The PDK used here is IHP SG13G2 with a modified .lib file: the timing, capacitance and power values were changed, while the .lef, .gds and wire RC files are unchanged. All results below are for the modified .lib, and differ from what the original PDK gives.

$ cat src/rtl/ahf_dm_writeback_v.sv
// ahf_dm_writeback_v: data-cache write-back engine; copies one 16-word cache block into DM RAM.
// Optional AHF_WB_SKIPCLEAN_EN: only words flagged in word_dirty are written, timing unchanged.
module ahf_dm_writeback_v #(
    parameter int WORD_W   = 14,
    parameter int BLK_BITS = 3,
    parameter int TAG_W    = 6
) (
    input  logic                  Clk0,
    input  logic                  Resetn,
    input  logic                  evict_req,
    input  logic [BLK_BITS-1:0]   evict_blk,
    input  logic [TAG_W-1:0]      evict_tag,
    input  logic [15:0]           word_dirty,
    output logic [BLK_BITS+3:0]   cache_addr,
    output logic                  cache_rd,
    input  logic [WORD_W-1:0]     cache_data,
    output logic [TAG_W+3:0]      dm_addr,
    output logic [WORD_W-1:0]     dm_data,
    output logic                  dm_wren,
    output logic                  busy,
    output logic                  evict_ack
);

    typedef enum logic [1:0] {
        IDLE  = 2'd0,
        READ  = 2'd1,
        DRAIN = 2'd2,
        ACK   = 2'd3
    } state_t;

    state_t                state_reg, state_next;
    logic [4:0]            rd_cnt_reg, rd_cnt_next;
    logic [4:0]            wr_cnt_reg, wr_cnt_next;
    logic [BLK_BITS-1:0]   blk_reg, blk_next;
    logic [TAG_W-1:0]      tag_reg, tag_next;
    logic [15:0]           dirty_reg, dirty_next;
    logic                  data_valid_reg, data_valid_next;
    logic [BLK_BITS+3:0]   cache_addr_reg, cache_addr_next;
    logic                  cache_rd_reg, cache_rd_next;
    logic [TAG_W+3:0]      dm_addr_reg, dm_addr_next;
    logic [WORD_W-1:0]     dm_data_reg, dm_data_next;
    logic                  dm_wren_reg, dm_wren_next;
    logic                  busy_reg, busy_next;
    logic                  evict_ack_reg, evict_ack_next;
    logic                  slot_wren;

`ifdef AHF_WB_SKIPCLEAN_EN
    assign slot_wren = dirty_reg[wr_cnt_reg[3:0]];
`else
    logic unused_dirty;
    assign slot_wren    = 1'b1;
    assign unused_dirty = ^{dirty_reg, word_dirty};
`endif

    always_comb begin
        state_next      = state_reg;
        rd_cnt_next     = rd_cnt_reg;
        wr_cnt_next     = wr_cnt_reg;
        blk_next        = blk_reg;
        tag_next        = tag_reg;
        dirty_next      = dirty_reg;
        data_valid_next = cache_rd_reg;
        cache_addr_next = cache_addr_reg;
        cache_rd_next   = 1'b0;
        dm_addr_next    = dm_addr_reg;
        dm_data_next    = dm_data_reg;
        dm_wren_next    = 1'b0;
        busy_next       = busy_reg;
        evict_ack_next  = 1'b0;

        // cache_data now holds the word whose read strobe was registered one edge ago
        if (data_valid_reg) begin
            dm_addr_next = {tag_reg, wr_cnt_reg[3:0]};
            dm_data_next = cache_data;
            dm_wren_next = slot_wren;
            wr_cnt_next  = wr_cnt_reg + 5'd1;
        end

        case (state_reg)
            IDLE: begin
                if (evict_req) begin
                    blk_next        = evict_blk;
                    tag_next        = evict_tag;
                    dirty_next      = word_dirty;
                    busy_next       = 1'b1;
                    cache_addr_next = {evict_blk, 4'd0};
                    cache_rd_next   = 1'b1;
                    rd_cnt_next     = 5'd1;
                    wr_cnt_next     = 5'd0;
                    state_next      = READ;
                end
            end
            READ: begin
                cache_addr_next = {blk_reg, rd_cnt_reg[3:0]};
                cache_rd_next   = 1'b1;
                rd_cnt_next     = rd_cnt_reg + 5'd1;
                if (rd_cnt_reg == 5'd15) begin
                    state_next = DRAIN;
                end
            end
            DRAIN: begin
                if (data_valid_reg && wr_cnt_reg == 5'd15) begin
                    state_next = ACK;
                end
            end
            ACK: begin
                busy_next      = 1'b0;
                evict_ack_next = 1'b1;
                state_next     = IDLE;
            end
            default: begin
                state_next = IDLE;
            end
        endcase
    end

    always_ff @(posedge Clk0) begin
        if (!Resetn) begin
            state_reg      <= IDLE;
            rd_cnt_reg     <= 5'd0;
            wr_cnt_reg     <= 5'd0;
            blk_reg        <= '0;
            tag_reg        <= '0;
            dirty_reg      <= '0;
            data_valid_reg <= 1'b0;
            cache_addr_reg <= '0;
            cache_rd_reg   <= 1'b0;
            dm_addr_reg    <= '0;
            dm_data_reg    <= '0;
            dm_wren_reg    <= 1'b0;
            busy_reg       <= 1'b0;
            evict_ack_reg  <= 1'b0;
        end else begin
            state_reg      <= state_next;
            rd_cnt_reg     <= rd_cnt_next;
            wr_cnt_reg     <= wr_cnt_next;
            blk_reg        <= blk_next;
            tag_reg        <= tag_next;
            dirty_reg      <= dirty_next;
            data_valid_reg <= data_valid_next;
            cache_addr_reg <= cache_addr_next;
            cache_rd_reg   <= cache_rd_next;
            dm_addr_reg    <= dm_addr_next;
            dm_data_reg    <= dm_data_next;
            dm_wren_reg    <= dm_wren_next;
            busy_reg       <= busy_next;
            evict_ack_reg  <= evict_ack_next;
        end
    end

    assign cache_addr = cache_addr_reg;
    assign cache_rd   = cache_rd_reg;
    assign dm_addr    = dm_addr_reg;
    assign dm_data    = dm_data_reg;
    assign dm_wren    = dm_wren_reg;
    assign busy       = busy_reg;
    assign evict_ack  = evict_ack_reg;

endmodule

$ cat config.mk
export PLATFORM = ihp-sg13g2
export DESIGN_NAME = ahf_dm_writeback_v
export DESIGN_NICKNAME = d
export VERILOG_FILES = /design/src/rtl/ahf_dm_writeback_v.sv
export SDC_FILE = /design/constraint.sdc
export NUM_CORES = 1
export LEC_CHECK = 0
export ABC_AREA = 1
export ABC_CLOCK_PERIOD_IN_PS = 2300
export BUFFER_PORTS_ARGS = -buffer_cell sg13g2_buf_4
export CAP_MARGIN = 25
export CORE_UTILIZATION = 30
export CTS_BUF_LIST = sg13g2_buf_8
export CTS_CLUSTER_DIAMETER = 60
export DETAILED_ROUTE_END_ITERATION = 7
export LIB_FILES = /design/modified/sg13g2_stdcell_typ_1p20V_25C.lib
export SETUP_SLACK_MARGIN = 0.1
export SLEW_MARGIN = 10
export SYNTH_ARGS = -nofsm -noshare
export SYNTH_HDL_FRONTEND = slang
export SYNTH_SLANG_ARGS = --single-unit
$ cat constraint.sdc
create_clock -name Clk0 -period 2.3 [get_ports Clk0]
set_input_delay 0.46 -clock Clk0 [delete_from_list [all_inputs] [get_ports Clk0]]
set_output_delay 0.46 -clock Clk0 [all_outputs]
set_load 0.02 [all_outputs]
$ cat ihp-sg13g2_excerpts/config.mk
# Some lines of ihp-sg13g2/config.mk
# The design's config.mk overrides what is set with ?=.
export DONT_USE_CELLS += \
sg13g2_lgcp_1 \
sg13g2_sighold \
sg13g2_slgcp_1 \
sg13g2_dfrbp_2
export IO_PLACER_V ?= Metal2
export IO_PLACER_H ?= Metal3
export MIN_ROUTING_LAYER    ?= Metal2
export MAX_ROUTING_LAYER    ?= Metal5
$ cat ihp-sg13g2_excerpts/tech.lef
# Some lines of ihp-sg13g2/lef/sg13g2_tech.lef
LAYER Metal2
  TYPE ROUTING ;
  DIRECTION VERTICAL ;
  PITCH 0.48 ;
  WIDTH 0.20 ;
END Metal2
LAYER Metal3
  TYPE ROUTING ;
  DIRECTION HORIZONTAL ;
  PITCH 0.42 ;
  WIDTH 0.20 ;
END Metal3
LAYER Metal4
  TYPE ROUTING ;
  DIRECTION VERTICAL ;
  PITCH 0.48 ;
  WIDTH 0.20 ;
END Metal4
LAYER Metal5
  TYPE ROUTING ;
  DIRECTION HORIZONTAL ;
  PITCH 0.42 ;
  WIDTH 0.20 ;
END Metal5
# Some lines of ihp-sg13g2/lef/sg13g2_stdcell.lef
SITE CoreSite
  CLASS CORE ;
  SIZE 0.48 BY 3.78 ;
END CoreSite
$ cat ihp-sg13g2_excerpts/setRC.tcl
# Some lines of ihp-sg13g2/setRC.tcl
# Resistance in kohm and capacitance in pF, per um of wire. Final timing uses extracted values instead.
set_layer_rc -layer Metal2 -resistance 2.53519E-03 -capacitance 1.69121E-04
set_layer_rc -layer Metal3 -resistance 1.54329E-03 -capacitance 1.82832E-04
set_layer_rc -layer Metal4 -resistance 6.31424E-04 -capacitance 1.66454E-04
set_layer_rc -layer Metal5 -resistance 6.84051E-04 -capacitance 8.57431E-05
set_wire_rc -signal -resistance 2.07259E-03 -capacitance 1.73072E-04
set_wire_rc -clock -resistance 2.48603E-03 -capacitance 1.44812E-04
$ cat ihp-sg13g2_excerpts/modified/cells.lib
/* modified .lib (not the original values) */
/* Excerpt of the modified library that the flow read. Cells: for some kinds of gate, the type with
   the most instances after synthesis (run 1). It also covers part of the worst setup path after
   synthesis (run 1). Delay tables are given for some arcs of that path, cut to the rows and columns
   near its slews and loads. Of an arc's conditions, only those that set its delay on the path are
   kept. Further tables are examples, with their first few index points only. Other cells,
   attributes and tables are omitted. */
/* /design/modified/sg13g2_stdcell_typ_1p20V_25C.lib (modified) */
library (sg13g2_stdcell_typ_1p20V_25C) {
  delay_model : table_lookup;
  capacitive_load_unit (1,pf);
  leakage_power_unit : "1pW";
  time_unit : "1ns";
  voltage_unit : "1V";
  input_threshold_pct_fall : 50;
  input_threshold_pct_rise : 50;
  nom_voltage : 1.2;
  output_threshold_pct_fall : 50;
  output_threshold_pct_rise : 50;
  slew_lower_threshold_pct_fall : 20;
  slew_lower_threshold_pct_rise : 20;
  slew_upper_threshold_pct_fall : 80;
  slew_upper_threshold_pct_rise : 80;
  power_lut_template (POWER_7x7ds1) {
    variable_1 : input_transition_time;
    variable_2 : total_output_net_capacitance;
  }
  lu_table_template (TIMING_DELAY_7x7ds1) {
    variable_1 : input_net_transition;
    variable_2 : total_output_net_capacitance;
  }
  power_lut_template (passive_POWER_7x1ds1) {
    variable_1 : input_transition_time;
  }
  cell (sg13g2_a21o_1) {
    area : 12.7008;
    pin (X) {
      direction : "output";
      function : "((A1*A2)+B1)";
      max_capacitance : 0.3;
      timing () {
        related_pin : "B1";
        timing_sense : positive_unate;
        timing_type : combinational;
        when : "(A1 * !A2)";
        cell_fall (TIMING_DELAY_7x7ds1) {
          index_1 ("0.174, 0.3294, 0.6408");
          index_2 ("0.001, 0.0234");
          values ( \
            "0.22216, 0.323246", \
            "0.274798, 0.379438", \
            "0.347861, 0.461253" \
          );
        }
      }
    }
    pin (A1) {
      direction : "input";
      capacitance : 0.00339697;
      rise_capacitance : 0.00338748;
      fall_capacitance : 0.00340649;
    }
    pin (A2) {
      direction : "input";
      capacitance : 0.00350918;
      rise_capacitance : 0.00356424;
      fall_capacitance : 0.0034541;
    }
    pin (B1) {
      direction : "input";
      capacitance : 0.00328954;
      rise_capacitance : 0.00336995;
      fall_capacitance : 0.00320914;
    }
  }
  cell (sg13g2_a21oi_1) {
    area : 9.072;
    cell_leakage_power : 127.069;
    pin (Y) {
      direction : "output";
      function : "!((A1*A2)+B1)";
      max_capacitance : 0.3;
    }
    pin (A1) {
      direction : "input";
      capacitance : 0.0037674;
      rise_capacitance : 0.0037324;
      fall_capacitance : 0.0038024;
    }
    pin (A2) {
      direction : "input";
      capacitance : 0.00381186;
      rise_capacitance : 0.00386977;
      fall_capacitance : 0.00375395;
    }
    pin (B1) {
      direction : "input";
      capacitance : 0.00359786;
      rise_capacitance : 0.003686;
      fall_capacitance : 0.00350974;
    }
  }
  cell (sg13g2_and3_1) {
    area : 12.7008;
    cell_leakage_power : 170.128;
    pin (X) {
      direction : "output";
      function : "(A*B*C)";
      max_capacitance : 0.3;
      timing () {
        related_pin : "A";
        timing_sense : positive_unate;
        timing_type : combinational;
        cell_rise (TIMING_DELAY_7x7ds1) {
          index_1 ("0.0186, 0.0966");
          index_2 ("0.001, 0.0234");
          values ( \
            "0.0997894, 0.183714", \
            "0.135087, 0.219578" \
          );
        }
      }
    }
    pin (A) {
      direction : "input";
      capacitance : 0.00337251;
      rise_capacitance : 0.00336304;
      fall_capacitance : 0.00338196;
    }
    pin (B) {
      direction : "input";
      capacitance : 0.00334417;
      rise_capacitance : 0.00340018;
      fall_capacitance : 0.00328815;
    }
    pin (C) {
      direction : "input";
      capacitance : 0.0033549;
      rise_capacitance : 0.00342689;
      fall_capacitance : 0.00328291;
    }
  }
  cell (sg13g2_buf_1) {
    area : 7.2576;
    cell_leakage_power : 66.1902;
    pin (X) {
      direction : "output";
      function : "A";
      max_capacitance : 0.3;
      timing () {
        related_pin : "A";
        timing_sense : positive_unate;
        timing_type : combinational;
        cell_rise (TIMING_DELAY_7x7ds1) {
          index_1 ("0.0186, 0.0966, 0.174");
          index_2 ("0.001, 0.0234, 0.039, 0.0648");
          values ( \
            "0.0656052, 0.152216, 0.209736, 0.304681", \
            "0.109526, 0.196981, 0.254595, 0.349391", \
            "0.137, 0.225428, 0.282933, 0.377888" \
          );
        }
      }
    }
    pin (A) {
      direction : "input";
      capacitance : 0.002535;
      rise_capacitance : 0.00256786;
      fall_capacitance : 0.00250214;
    }
  }
  cell (sg13g2_dfrbpq_1) {
    area : 48.9888;
    cell_leakage_power : 459.464;
    pin (Q) {
      direction : "output";
      function : "IQ";
      max_capacitance : 0.3;
      timing () {
        related_pin : "CLK";
        timing_sense : non_unate;
        timing_type : rising_edge;
        cell_rise (TIMING_DELAY_7x7ds1) {
          index_1 ("0.0186, 0.0966");
          index_2 ("0.001, 0.0234, 0.039");
          values ( \
            "0.146933, 0.208263, 0.24898", \
            "0.18225, 0.24412, 0.284946" \
          );
        }
      }
    }
    pin (CLK) {
      direction : "input";
      capacitance : 0.00368367;
      rise_capacitance : 0.00394924;
      fall_capacitance : 0.00337385;
      internal_power () {
        rise_power (passive_POWER_7x1ds1) {
          index_1 ("0.0186, 0.0966, 0.174");
          values ( \
            "0.00927931, 0.00895482, 0.008977" \
          );
        }
      }
    }
    pin (D) {
      direction : "input";
      capacitance : 0.00188809;
      rise_capacitance : 0.00187467;
      fall_capacitance : 0.00190153;
    }
    pin (RESET_B) {
      direction : "input";
      capacitance : 0.00676526;
      rise_capacitance : 0.00677846;
      fall_capacitance : 0.00675425;
    }
    ff (IQ,IQN) {
      clear : "RESET_B'";
      clocked_on : "CLK";
      next_state : "D";
    }
  }
  cell (sg13g2_inv_1) {
    area : 5.4432;
    cell_leakage_power : 48.5125;
    pin (Y) {
      direction : "output";
      function : "!(A)";
      max_capacitance : 0.3;
      timing () {
        related_pin : "A";
        timing_sense : negative_unate;
        timing_type : combinational;
        cell_rise (TIMING_DELAY_7x7ds1) {
          index_1 ("0.0186, 0.0966");
          index_2 ("0.001, 0.0234");
          values ( \
            "0.0353713, 0.146023", \
            "0.0685134, 0.219092" \
          );
        }
        cell_fall (TIMING_DELAY_7x7ds1) {
          index_1 ("0.174, 0.3294, 0.6408");
          index_2 ("0.0234, 0.039");
          values ( \
            "0.261259, 0.337416", \
            "0.348885, 0.447128", \
            "0.478318, 0.611432" \
          );
        }
      }
    }
    pin (A) {
      direction : "input";
      capacitance : 0.00324022;
      rise_capacitance : 0.0032987;
      fall_capacitance : 0.00318175;
    }
  }
  cell (sg13g2_mux2_1) {
    area : 18.144;
    cell_leakage_power : 147.803;
    pin (X) {
      direction : "output";
      function : "(!S*A0)+(S*A1)";
      max_capacitance : 0.3;
      timing () {
        related_pin : "A0";
        timing_sense : positive_unate;
        timing_type : combinational;
        cell_rise (TIMING_DELAY_7x7ds1) {
          index_1 ("0.0186, 0.0966");
          index_2 ("0.001, 0.0234");
          values ( \
            "0.12753, 0.241528", \
            "0.184858, 0.299392" \
          );
        }
      }
    }
    pin (A0) {
      direction : "input";
      capacitance : 0.00294738;
      rise_capacitance : 0.00299239;
      fall_capacitance : 0.00290236;
    }
    pin (A1) {
      direction : "input";
      capacitance : 0.00305769;
      rise_capacitance : 0.00310251;
      fall_capacitance : 0.00301286;
    }
    pin (S) {
      direction : "input";
      capacitance : 0.00535333;
      rise_capacitance : 0.00540239;
      fall_capacitance : 0.00530427;
    }
  }
  cell (sg13g2_nand2_1) {
    area : 7.2576;
    cell_leakage_power : 88.5577;
    pin (Y) {
      direction : "output";
      function : "!(A*B)";
      max_capacitance : 0.3;
      timing () {
        related_pin : "A";
        timing_sense : negative_unate;
        timing_type : combinational;
        cell_rise (TIMING_DELAY_7x7ds1) {
          index_1 ("0.0186, 0.0966");
          index_2 ("0.001, 0.0234, 0.039");
          values ( \
            "0.0254442, 0.0972835, 0.145708", \
            "0.0489503, 0.145055, 0.195206" \
          );
        }
      }
      internal_power () {
        related_pin : "B";
        rise_power (POWER_7x7ds1) {
          index_1 ("0.0186, 0.0966, 0.174");
          index_2 ("0.001, 0.0234, 0.039");
          values ( \
            "0.00141943, 0.00152679, 0.00150883", \
            "0.00130842, 0.00142773, 0.00143152", \
            "0.00139308, 0.00138286, 0.00140986" \
          );
        }
      }
    }
    pin (A) {
      direction : "input";
      capacitance : 0.00308795;
      rise_capacitance : 0.00313257;
      fall_capacitance : 0.00304332;
    }
    pin (B) {
      direction : "input";
      capacitance : 0.00318659;
      rise_capacitance : 0.00331275;
      fall_capacitance : 0.00306041;
    }
  }
  cell (sg13g2_nor2_1) {
    area : 7.2576;
    cell_leakage_power : 48.9249;
    pin (Y) {
      direction : "output";
      function : "!(A+B)";
      max_capacitance : 0.3;
      timing () {
        related_pin : "A";
        timing_sense : negative_unate;
        timing_type : combinational;
        cell_rise (TIMING_DELAY_7x7ds1) {
          index_1 ("0.0186, 0.0966, 0.174");
          index_2 ("0.001, 0.0234");
          values ( \
            "0.0528544, 0.217875", \
            "0.0826694, 0.25709", \
            "0.0988697, 0.291307" \
          );
        }
      }
    }
    pin (A) {
      direction : "input";
      capacitance : 0.00459143;
      rise_capacitance : 0.00454839;
      fall_capacitance : 0.00463446;
    }
    pin (B) {
      direction : "input";
      capacitance : 0.00440778;
      rise_capacitance : 0.00451908;
      fall_capacitance : 0.00429646;
    }
  }
  cell (sg13g2_o21ai_1) {
    area : 9.072;
    cell_leakage_power : 148.169;
    pin (Y) {
      direction : "output";
      function : "!((A1+A2)*B1)";
      max_capacitance : 0.3;
      timing () {
        related_pin : "A1";
        timing_sense : negative_unate;
        timing_type : combinational;
        cell_rise (TIMING_DELAY_7x7ds1) {
          index_1 ("0.0186, 0.0966");
          index_2 ("0.001, 0.0234");
          values ( \
            "0.102936, 0.344386", \
            "0.146836, 0.394289" \
          );
        }
      }
      internal_power () {
        related_pin : "B1";
        rise_power (POWER_7x7ds1) {
          index_1 ("0.0186, 0.0966, 0.174");
          index_2 ("0.001, 0.0234, 0.039");
          values ( \
            "0.00134639, 0.00175468, 0.00174862", \
            "0.00122446, 0.00156704, 0.00159802", \
            "0.00134234, 0.00145203, 0.00156044" \
          );
        }
      }
    }
    pin (A1) {
      direction : "input";
      capacitance : 0.00414701;
      rise_capacitance : 0.00426094;
      fall_capacitance : 0.00403307;
    }
    pin (A2) {
      direction : "input";
      capacitance : 0.00410894;
      rise_capacitance : 0.00433887;
      fall_capacitance : 0.003879;
    }
    pin (B1) {
      direction : "input";
      capacitance : 0.00394784;
      rise_capacitance : 0.00405853;
      fall_capacitance : 0.00383716;
    }
  }
  cell (sg13g2_tiehi) {
    area : 7.2576;
    cell_leakage_power : 56.9048;
    pin (L_HI) {
      direction : "output";
      function : "1";
    }
  }
}
Results with the modified .lib:
# Use of the excerpt's cells after synthesis (run 1)

Instances and area:

| cell                          | number | total area (µm²) |
|---|---|---|
| dfrbpq_1                      | 57     | 2,792.4 |
| nand2_1                       | 52     | 377.4 |
| inv_1                         | 52     | 283.0 |
| o21ai_1                       | 34     | 308.4 |
| a21oi_1                       | 30     | 272.2 |
| buf_1                         | 10     | 72.6 |
| nor2_1                        | 6      | 43.5 |
| a21o_1                        | 3      | 38.1 |
| mux2_1                        | 1      | 18.1 |
| and3_1                        | 1      | 12.7 |
| tiehi                         | 1      | 7.3 |
| types not in the excerpt (14) | 31     | 308.4 |
| total                         | 278    | 4,534.2 |

# Slew, load and delay along the worst setup path after synthesis (run 1)

OpenSTA, ideal clock, no wires.

Kind: in2reg
Arrival at the input port: 0.4600 ns

Arc by arc:

| cell   | timing arc | transitions  | input transition (ns) | load (pF) | cell delay (ns) |
|---|---|---|---|---|---|
| buf_1  | A -> X     | rise -> rise | 0.0000                | 0.0314    | 0.1709 |
| inv_1  | A -> Y     | rise -> fall | 0.1791                | 0.0297    | 0.2953 |
| a21o_1 | B1 -> X    | fall -> fall | 0.2178                | 0.0032    | 0.2470 |
| inv_1  | A -> Y     | fall -> rise | 0.0502                | 0.0019    | 0.0538 |

Data arrival time: 1.2270 ns
Data required time: 2.1854 ns
Slack: 0.9585 ns

Results with the modified .lib:
==> summary.md, run 1 <==
| Metric | Value |
|---|---|
| Synth area leader | dfrbpq_1 |
| Synthesis-to-finish area growth | 38.8% |
| Hold Buf Count CTS | 0 |
| TritonRoute pass-1 iters | 4 |
| Vias/cell | 4.75 |
| DRC errors left | 0 |
| Antenna diodes | 0 |
| Initial antenna violation count | 0 |
| Mapped Area | 4530 um2 |
| Top cell type's share of synthesized area | 0.616 |
| Cell Area, Placed | 5860 um2 |
| Final setup fails | 0 |
| Worst-path clk slew | 0.04 ns |
| GRT overflow | 0 |
| Least-Margin Pin Slew | 0.309 ns |
| Mean Syn Cell Area | 16.3 um2 |
| Pwr Density | 422 nW/um2 |
| Placed Cells | 401 |
| CP Data Required Time | 2.51 ns |
| Final Hold Fails | 0 |
| ANT nets after route | 0 |
| Crit start category | flop |
| Largest register FFs | 14 |
| Number of global-route vias before repair | 2,115 |
| WL per Instance | 18.9 um |
| Largest cells by area after synthesis | dfrbpq_1, nand2_1, o21ai_1, inv_1, a21oi_1 |
| Worst skew pair latency | 0.32 ns |
| Sw Ratio | 0.280 |
| Row cnt | 32 |
| CP endpoint kind | flop |
| Setup crit start | state_reg[0] |
| R2r endpoint | cache_addr[0] |
| Sequential power share | 0.513 |
| Peak Freq | 659 MHz |
| Largest net degree at the start of global routing | 17 |
| RSZ-0062 raised after global routing | false |
| # fillers | 919 |
| Register bit total from synthesis | 57 |
| Critical path cell sequence | nor2_1, nand2_1, nand2_2, inv_8, buf_1, nand2_1, a21o_1, inv_1 |
| Worst R2R Path Depth | 8 |
| Finished Cell Area | 6290 um2 |
| Worst rel slew slack | 0.877 |
| Routed wl Metal4 | 39 um |
| Gpl congestion | 0.467 |
| Post-synth top cells | dfrbpq_1, inv_1, nand2_1 |
| Final period util | 0.660 |
| Internal | 1.91 mW |
| Period minus WS final | 1.52 ns |
| Final Max Slew Viols | 0 |
| Unique masters post-synth | 25 |
| Die Area | 24,900 um2 |
| Syn. warnings | 1 |
| R2r setup slk | 0.78 ns |
| Root Driver | buf_8 |
| CP max stage cell | nand2_1 |
| Post-CTS Setup Bufs | 0 |
| Via count | 2,017 |
| Hold Crit Class | reg -> reg |
| DR WL Metal3 | 3780 um |
| Htree depth | 4 |
| Max rail drop VDD | 5.39 mV |
| TAP cells | 0 |
| CTS Buffer Depth | 2 |
| Clk sinks | 57 |
| Share of layout cells above drive strength 1 | 0.200 |
| Count leader, synth | dfrbpq_1 |
| Crit path DAT | 1.72 ns |
| Worst path depth | 8 |
| Core footprint | 14,800 um2 |
| Top Family by Delay on Critical Path | simple AND/OR/NAND/NOR gates |
| Pins over their fanout limit | 1 |
| Final std cells w/o fill | 425 |
| CP Class | reg -> reg |
| Buffers & Inverters on Critical Path | 3 |
| Port Buf Inserts | 60 |
| Power share of the clock group | 0.295 |
| Die H | 158 um |
| Dominant synthesized flop cell | dfrbpq_1 |
| First-pass GRT wire length | 12,800 um |
| Sequential element share of the synthesized area | 0.616 |
| Wire length on Metal2 | 4200 um |
| Final net count | 462 |
| CP Max Fanout | 6 |
| # IOs | 77 |
| Worst Skew | 0.00600 ns |
| Status | complete, but fails checks |
| P_leak | 540 nW |
| Failing checks | fanout limit |
| Synthesized instance count | 278 |
| TritonCTS clock tree | built |
| Critical Path End | cache_addr[0] |
| Global Route Usage Sum | 0.0465 |
| Net Sw Power | 743 uW |
| Die width | 158 um |
| Setup TNS | 0 ns |
| Most used cell, CP | nand2_1 |
| CTS buffer count | 17 |
| Max stage delay on crit path | 0.27 ns |
| Max-Cap Viols | 0 |
| Comb pwr share | 0.192 |
| HPWL after DPL | 6340 um |
| Iter 0 DRT Violations | 53 |
| Critical R2R Launch | state_reg[0] |
| Post-CTS sizing | 0 |
| Initial Util | 0.306 |
| Total detailed-routing wirelength | 8020 um |
==> power by group through the flow <==
stage	clock network, mW	logic (mW)	registers (mW)
after floorplan	0	0.273	1.41
after global placement	0	0.504	1.37
after detailed placement	0	0.516	1.38
after CTS	0.804	0.519	1.36
after global routing	0.852	0.577	1.38
final	0.784	0.508	1.36
==> logic make-up (layout without fill, tap and decap cells) <==
logic type / Yosys count / after routing / share of synthesized area
muxes: 1 / 1 / 0.00400
buffers and inverters: 68 / 159 / 0.0940
DFF: 57 / 57 / 0.616
AOI/OAI and AO/OA: 67 / 67 / 0.136
and+or+nand+nor: 84 / 84 / 0.148
other: 1 / 57 / 0.00160
==> layout make-up <==
class,instances,area (um2),area share
Sequential cell,57,2790,0.444
Multi-Input combinational cell,152,1310,0.208
Timing Repair Buffer,79,1010,0.161
Tie cell,57,414,0.0657
Clock buffer,17,401,0.0637
Inverter,56,330,0.0525
Clock inverter,7,38.1,0.00605
==> through the flow <==
step	setup slack [ns]	hold WS [ns]	util	total power [mW]
CTS	0.746	0.327	0.425	2.69
finish	0.782	0.313	0.425	2.65
global route	0.618	0.354	0.425	2.80
floorplan	0.958	0.318	-	1.68
global placement	0.627	0.310	0.395	1.88
detailed placement	0.632	0.310	0.395	1.89
==> worst reg2reg max path: stages (launching register included) <==
cell and delay (ns):
dfrbpq_1 0.22, nor2_1 0.15, nand2_1 0.27, nand2_2 0.20, inv_8 0.09, buf_1 0.18, nand2_1 0.07, a21o_1 0.16
inv_1 0.06
==> metal layers <==
metal / global-route usage / up-vias / part of all wire
Metal2: 0.108 / 848 / 0.52
Metal3: 0.0807 / 16 / 0.47
Metal1: - / 1151 / -
Metal5: 0 / - / 0.00075
Metal4: 0 / 2 / 0.0049
==> worst min path at each step <==
stage	start	end	cells after the start
global route	evict_tag[1]	tag_reg[1]	3
detailed placement	cache_rd	data_valid_reg	2
CTS	cache_rd	data_valid_reg	2
global placement	cache_rd	data_valid_reg	2
finish	cache_rd	data_valid_reg	2
floorplan	blk_reg[0]	blk_reg[0]	2
==> cells in the final DEF (no fill, tap or decap) <==
cell type  synthesis  layout
a21o_1             3       3
a21oi_1           30      30
and2_1             1       1
and3_1             1       1
buf_1             10      18
buf_2              1       1
buf_4              1      60
buf_8              0      17
dfrbpq_1          57      57
inv_1             52      59
inv_2              1       1
inv_4              2       2
inv_8              1       1
mux2_1             1       1
nand2_1           52      52
nand2_2            2       2
nand2b_1           3       3
nand3_1           11      11
nand3b_1           1       1
nand4_1            1       1
nor2_1             6       6
nor2_2             1       1
nor2b_1            3       3
nor3_1             2       2
o21ai_1           34      34
tiehi              1      57
Power figures use the tool's default switching activity.
==> run 2: changes to the inputs <==
ABC_CLOCK_PERIOD_IN_PS = 1400   (was 2300)
clock period = 1.4 ns   (was 2.3 ns; I/O delays follow)
Results with the modified .lib:
==> summary.md, run 2 (synthesis results as in run 1) <==
| Metric | Value |
|---|---|
| Worst hold path depth | 3 |
| Root Driver | buf_8 |
| Die width | 158 um |
| Final Max Slew Viols | 0 |
| TAP cells | 0 |
| Row cnt | 32 |
| Via count | 2,063 |
| CP Max Fanout | 5 |
| ANT nets after route | 0 |
| CP max stage cell | dfrbpq_2 |
| P_leak | 533 nW |
| Worst Skew | 0.00506 ns |
| Synthesis-to-finish area growth | 42.1% |
| Final Hold Fails | 0 |
| Final net count | 475 |
| Most common cell after layout, fill and taps aside | buf_4 |
| Worst path depth | 10 |
| Hold endpoint | tag_reg[2] |
| Die Area | 24,900 um2 |
| Crit start category | flop |
| Hold Buf Count CTS | 0 |
| Largest net degree at the start of global routing | 17 |
| CTS Buffer Depth | 2 |
| GRT overflow | 0 |
| Crit path DAT | 1.41 ns |
| TritonCTS clock tree | built |
| Most used cell, CP | nand2_1 |
| Htree depth | 4 |
| R2r setup slk | 0.20 ns |
| Port Buf Inserts | 60 |
| Final setup fails | 0 |
| Worst skew pair latency | 0.32 ns |
| Top Family by Delay on Critical Path | simple AND/OR/NAND/NOR gates |
| First-pass GRT wire length | 12,800 um |
| Max stage delay on crit path | 0.22 ns |
| Number of global-route vias before repair | 2,148 |
| Max rail drop VDD | 19.1 mV |
| WL per Instance | 18.8 um |
| Peak Freq | 833 MHz |
| R2r endpoint | rd_cnt_reg[4] |
| Period minus WS final | 1.20 ns |
| Failing checks | fanout limit |
| Buffers & Inverters on Critical Path | 4 |
| Critical path cell sequence | inv_4, nor2_2, inv_4, nand2_2, buf_1, nand2_1, nand2_1, o21ai_1, nand2_1, inv_1 |
| Total detailed-routing wirelength | 8210 um |
| Initial antenna violation count | 0 |
| Die H | 158 um |
| CTS buffer count | 17 |
| Most frequent cells in the layout | buf_4, inv_1, tiehi |
| Setup TNS | 0 ns |
| RSZ-0062 raised after global routing | true |
| Initial Util | 0.306 |
| Worst R2R Path Depth | 10 |
| HPWL after DPL | 6230 um |
| Final period util | 0.857 |
| Critical R2R Launch | state_reg[0] |
| Worst-path clk slew | 0.04 ns |
| Worst rel slew slack | 0.872 |
| # IOs | 77 |
| Antenna diodes | 0 |
| Global Route Usage Sum | 0.0466 |
| Core footprint | 14,800 um2 |
| Share of layout cells above drive strength 1 | 0.219 |
| HP Start | evict_tag[2] |
| CP Data Required Time | 1.61 ns |
| Hold Crit Class | in -> reg |
| Largest register FFs | 14 |
| TritonRoute pass-1 iters | 4 |
| Pwr Density | 688 nW/um2 |
| Clk sinks | 57 |
| Least-Margin Pin Slew | 0.320 ns |
| Gpl congestion | 0.467 |
| CP Class | reg -> reg |
| Worst Hold Slack | 0.199 ns |
| DRC errors left | 0 |
| Pins over their fanout limit | 1 |
| Status | complete, but fails checks |
| Vias/cell | 4.71 |
| Max-Cap Viols | 0 |
| CP endpoint kind | flop |
| Iter 0 DRT Violations | 55 |
run 2: cell count changes in the layout (fill, tap and decap cells not counted), sizes merged:
cell	delta
buf	+13
run 2: layout make-up:
type	instances	area, um2
clock buffers	17	401
multi-input cells	152	1320
fillers	903	8360
flip-flops and latches	57	2790
inverters	56	332
clock inverters	7	38.1
tie cells	57	414
repair buffers	92	1140
run 2: worst reg2reg max path, stage by stage, from the launching register on:
cell	delay (ns)
dfrbpq_2	0.22
inv_4	0.07
nor2_2	0.13
inv_4	0.08
nand2_2	0.10
buf_1	0.15
nand2_1	0.10
nand2_1	0.06
o21ai_1	0.08
nand2_1	0.05
inv_1	0.06
run 2: what timing repair did:
item	in CTS	in global routing
resized for setup	3	6
pin swaps	0	4
setup endpoints to repair	13	18
hold endpoints to repair	0	0
setup buffers	0	7
cloned	0	0
run 2: metrics by stage:
stage	power [mW]	util	std cells	setup WS [ns]	instance area [um2]
after floorplan	2.77	-	334	0.184	4940
after global placement	3.09	0.400	407	0.0575	5920
after detailed placement	3.12	0.400	407	0.0230	5920
after CTS	4.43	0.430	431	0.108	6360
after global routing	4.68	0.435	438	0.0712	6440
final	4.43	0.435	438	0.200	6440
run 2: worst max path at each step:
stage / from / endpoint / slack, ns
2_1_floorplan: state_reg[0] / rd_cnt_reg[2] / 0.18
3_3_place_gp: state_reg[0] / cache_addr[6] / 0.06
3_5_place_dp: state_reg[0] / wr_cnt_reg[2] / 0.02
4_1_cts: state_reg[0] / cache_addr[4] / 0.11
5_1_grt: state_reg[1] / cache_addr[5] / 0.07
6_report: state_reg[0] / rd_cnt_reg[4] / 0.20
run 2: where the power goes:
group / internal, mW / total, mW / switching (mW)
logic: 0.318 / 0.895 / 0.577
clock network: 0.728 / 1.29 / 0.562
registers: 2.14 / 2.25 / 0.111
total: 3.18 / 4.43 / 1.25
run 2: per-layer routing:
metal / GRT usage / routed length [um]
Metal5: 0 / 0
Metal4: 0 / 113
Metal3: 0.0774 / 3750
Metal2: 0.113 / 4350
==> run 3: changes to the inputs <==
PLACE_DENSITY = 0.49   (was not set)
REMOVE_ABC_BUFFERS = 1   (was not set)
Results with the modified .lib:
==> summary.md, run 3 (synthesis results as in run 1) <==
| Metric | Value |
|---|---|
| Initial antenna violation count | 0 |
| CP Data Required Time | 1.58 ns |
| Via count | 2,002 |
| TritonRoute pass-1 iters | 4 |
| Global Route Usage Sum | 0.0472 |
| CTS Buffer Depth | 2 |
| Core footprint | 14,800 um2 |
| Antenna diodes | 0 |
| Die width | 158 um |
| Share of layout cells above drive strength 1 | 0.231 |
| Crit path DAT | 1.38 ns |
| HPWL after DPL | 6380 um |
| Die Area | 24,900 um2 |
| Final net count | 475 |
| Synthesis-to-finish area growth | 43.1% |
| Pins over their fanout limit | 1 |
| DRC errors left | 0 |
| Final Max Slew Viols | 0 |
| CTS buffer count | 17 |
| RSZ-0062 raised after global routing | true |
| Die H | 158 um |
| Sequential power share | 0.504 |
| Worst-path clk slew | 0.04 ns |
| First-pass GRT wire length | 12,800 um |
| Final Power | 4.46 mW |
| Row cnt | 32 |
| Gpl congestion | 0.477 |
| WL per Instance | 18.5 um |
| Setup TNS | 0 ns |
| Wire length on Metal2 | 4770 um |
| Hold Crit Class | in -> reg |
| Largest net degree at the start of global routing | 17 |
| Most frequent cells in the layout | buf_4, inv_1, tiehi |
| # IOs | 77 |
| Internal | 3.21 mW |
| Worst skew pair latency | 0.32 ns |
| Worst Skew | 0.00587 ns |
| CP Class | reg -> reg |
| TritonCTS clock tree | built |
| Final Hold Fails | 0 |
| Port Buf Inserts | 60 |
| TAP cells | 0 |
| Max-Cap Viols | 0 |
| GRT overflow | 0 |
| Most common cell after layout, fill and taps aside | buf_4 |
| Least-Margin Pin Slew | 0.304 ns |
| Htree depth | 4 |
| Worst rel slew slack | 0.879 |
| Initial Util | 0.306 |
| Final period util | 0.857 |
| Iter 0 DRT Violations | 77 |
| Period minus WS final | 1.20 ns |
| Max rail drop VDD | 9.02 mV |
| Final setup fails | 0 |
| Net Sw Power | 1.25 mW |
| Clk sinks | 57 |
| ANT nets after route | 0 |
| Failing checks | fanout limit |
| Sw Ratio | 0.280 |
| Routed wl Metal4 | 26 um |
| CP Max Fanout | 8 |
| DR WL Metal3 | 3300 um |
| Largest register FFs | 14 |
| Power share of the clock group | 0.289 |
| Peak Freq | 834 MHz |
| CP endpoint kind | flop |
| Status | complete, but fails checks |
| Number of global-route vias before repair | 2,181 |
| P_leak | 522 nW |
| Vias/cell | 4.57 |
| Root Driver | buf_8 |
| Crit start category | flop |
| Pwr Density | 687 nW/um2 |
| Comb pwr share | 0.207 |
| Total detailed-routing wirelength | 8090 um |
## run 3: metrics by stage
| stage | cell area, um2 | worst slack (ns) | util | std cells | hold slack [ns] |
|---|---|---|---|---|---|
| after floorplan | 4840 | -0.334 | - | 322 | 0.318 |
| after global placement | 6000 | 0.0529 | 0.405 | 410 | 0.323 |
| after detailed placement | 6000 | 0.0444 | 0.405 | 410 | 0.323 |
| after CTS | 6450 | 0.124 | 0.436 | 435 | 0.171 |
| after global routing | 6490 | 0.0720 | 0.438 | 438 | 0.163 |
| final | 6490 | 0.201 | 0.438 | 438 | 0.187 |
## run 3: power by group through the flow
stage	combinational, mW	clock, mW	sequential, mW
global placement	0.911	0	2.26
global route	1.05	1.41	2.26
finish	0.922	1.29	2.24
CTS	0.925	1.34	2.24
floorplan	0.387	0	2.35
detailed placement	0.910	0	2.26
## run 3: what timing repair did
item                                    in CTS  in global routing
pin swaps                                    1                  6
endpoints found under the setup margin       5                 12
resized for setup                            1                  7
hold buffers                                 0                  0
setup buffers                                1                  3
## run 3: final timing paths
path	start	slack (ns)	cells past startpoint	endpoint
max reg2reg	data_valid_reg	0.20	4	dm_addr[8]
max	data_valid_reg	0.20	4	dm_addr[8]
min	evict_tag[0]	0.19	3	tag_reg[0]
min reg2reg	cache_rd	0.32	2	data_valid_reg
## run 3: final cells by class
type	instances	area [um2]
tie	57	414
clock inverter	7	38.1
multi-input combinational	152	1330
clock buffer	17	401
sequential	57	2790
inverter	56	330
timing repair buffer	92	1190
fill	953	8320
## run 3: worst max-delay path, stage by stage (launching register included)
cell,delay [ns]
dfrbpq_1,0.20
buf_1,0.21
buf_1,0.30
o21ai_1,0.19
a21oi_1,0.16
## run 3: layer usage
metal   track usage  up-vias  part of all wire
Metal1            -     1181                 -
Metal2        0.116      811              0.59
Metal3       0.0771       10              0.41
Metal4            0        0            0.0032
Metal5            0        -                 0
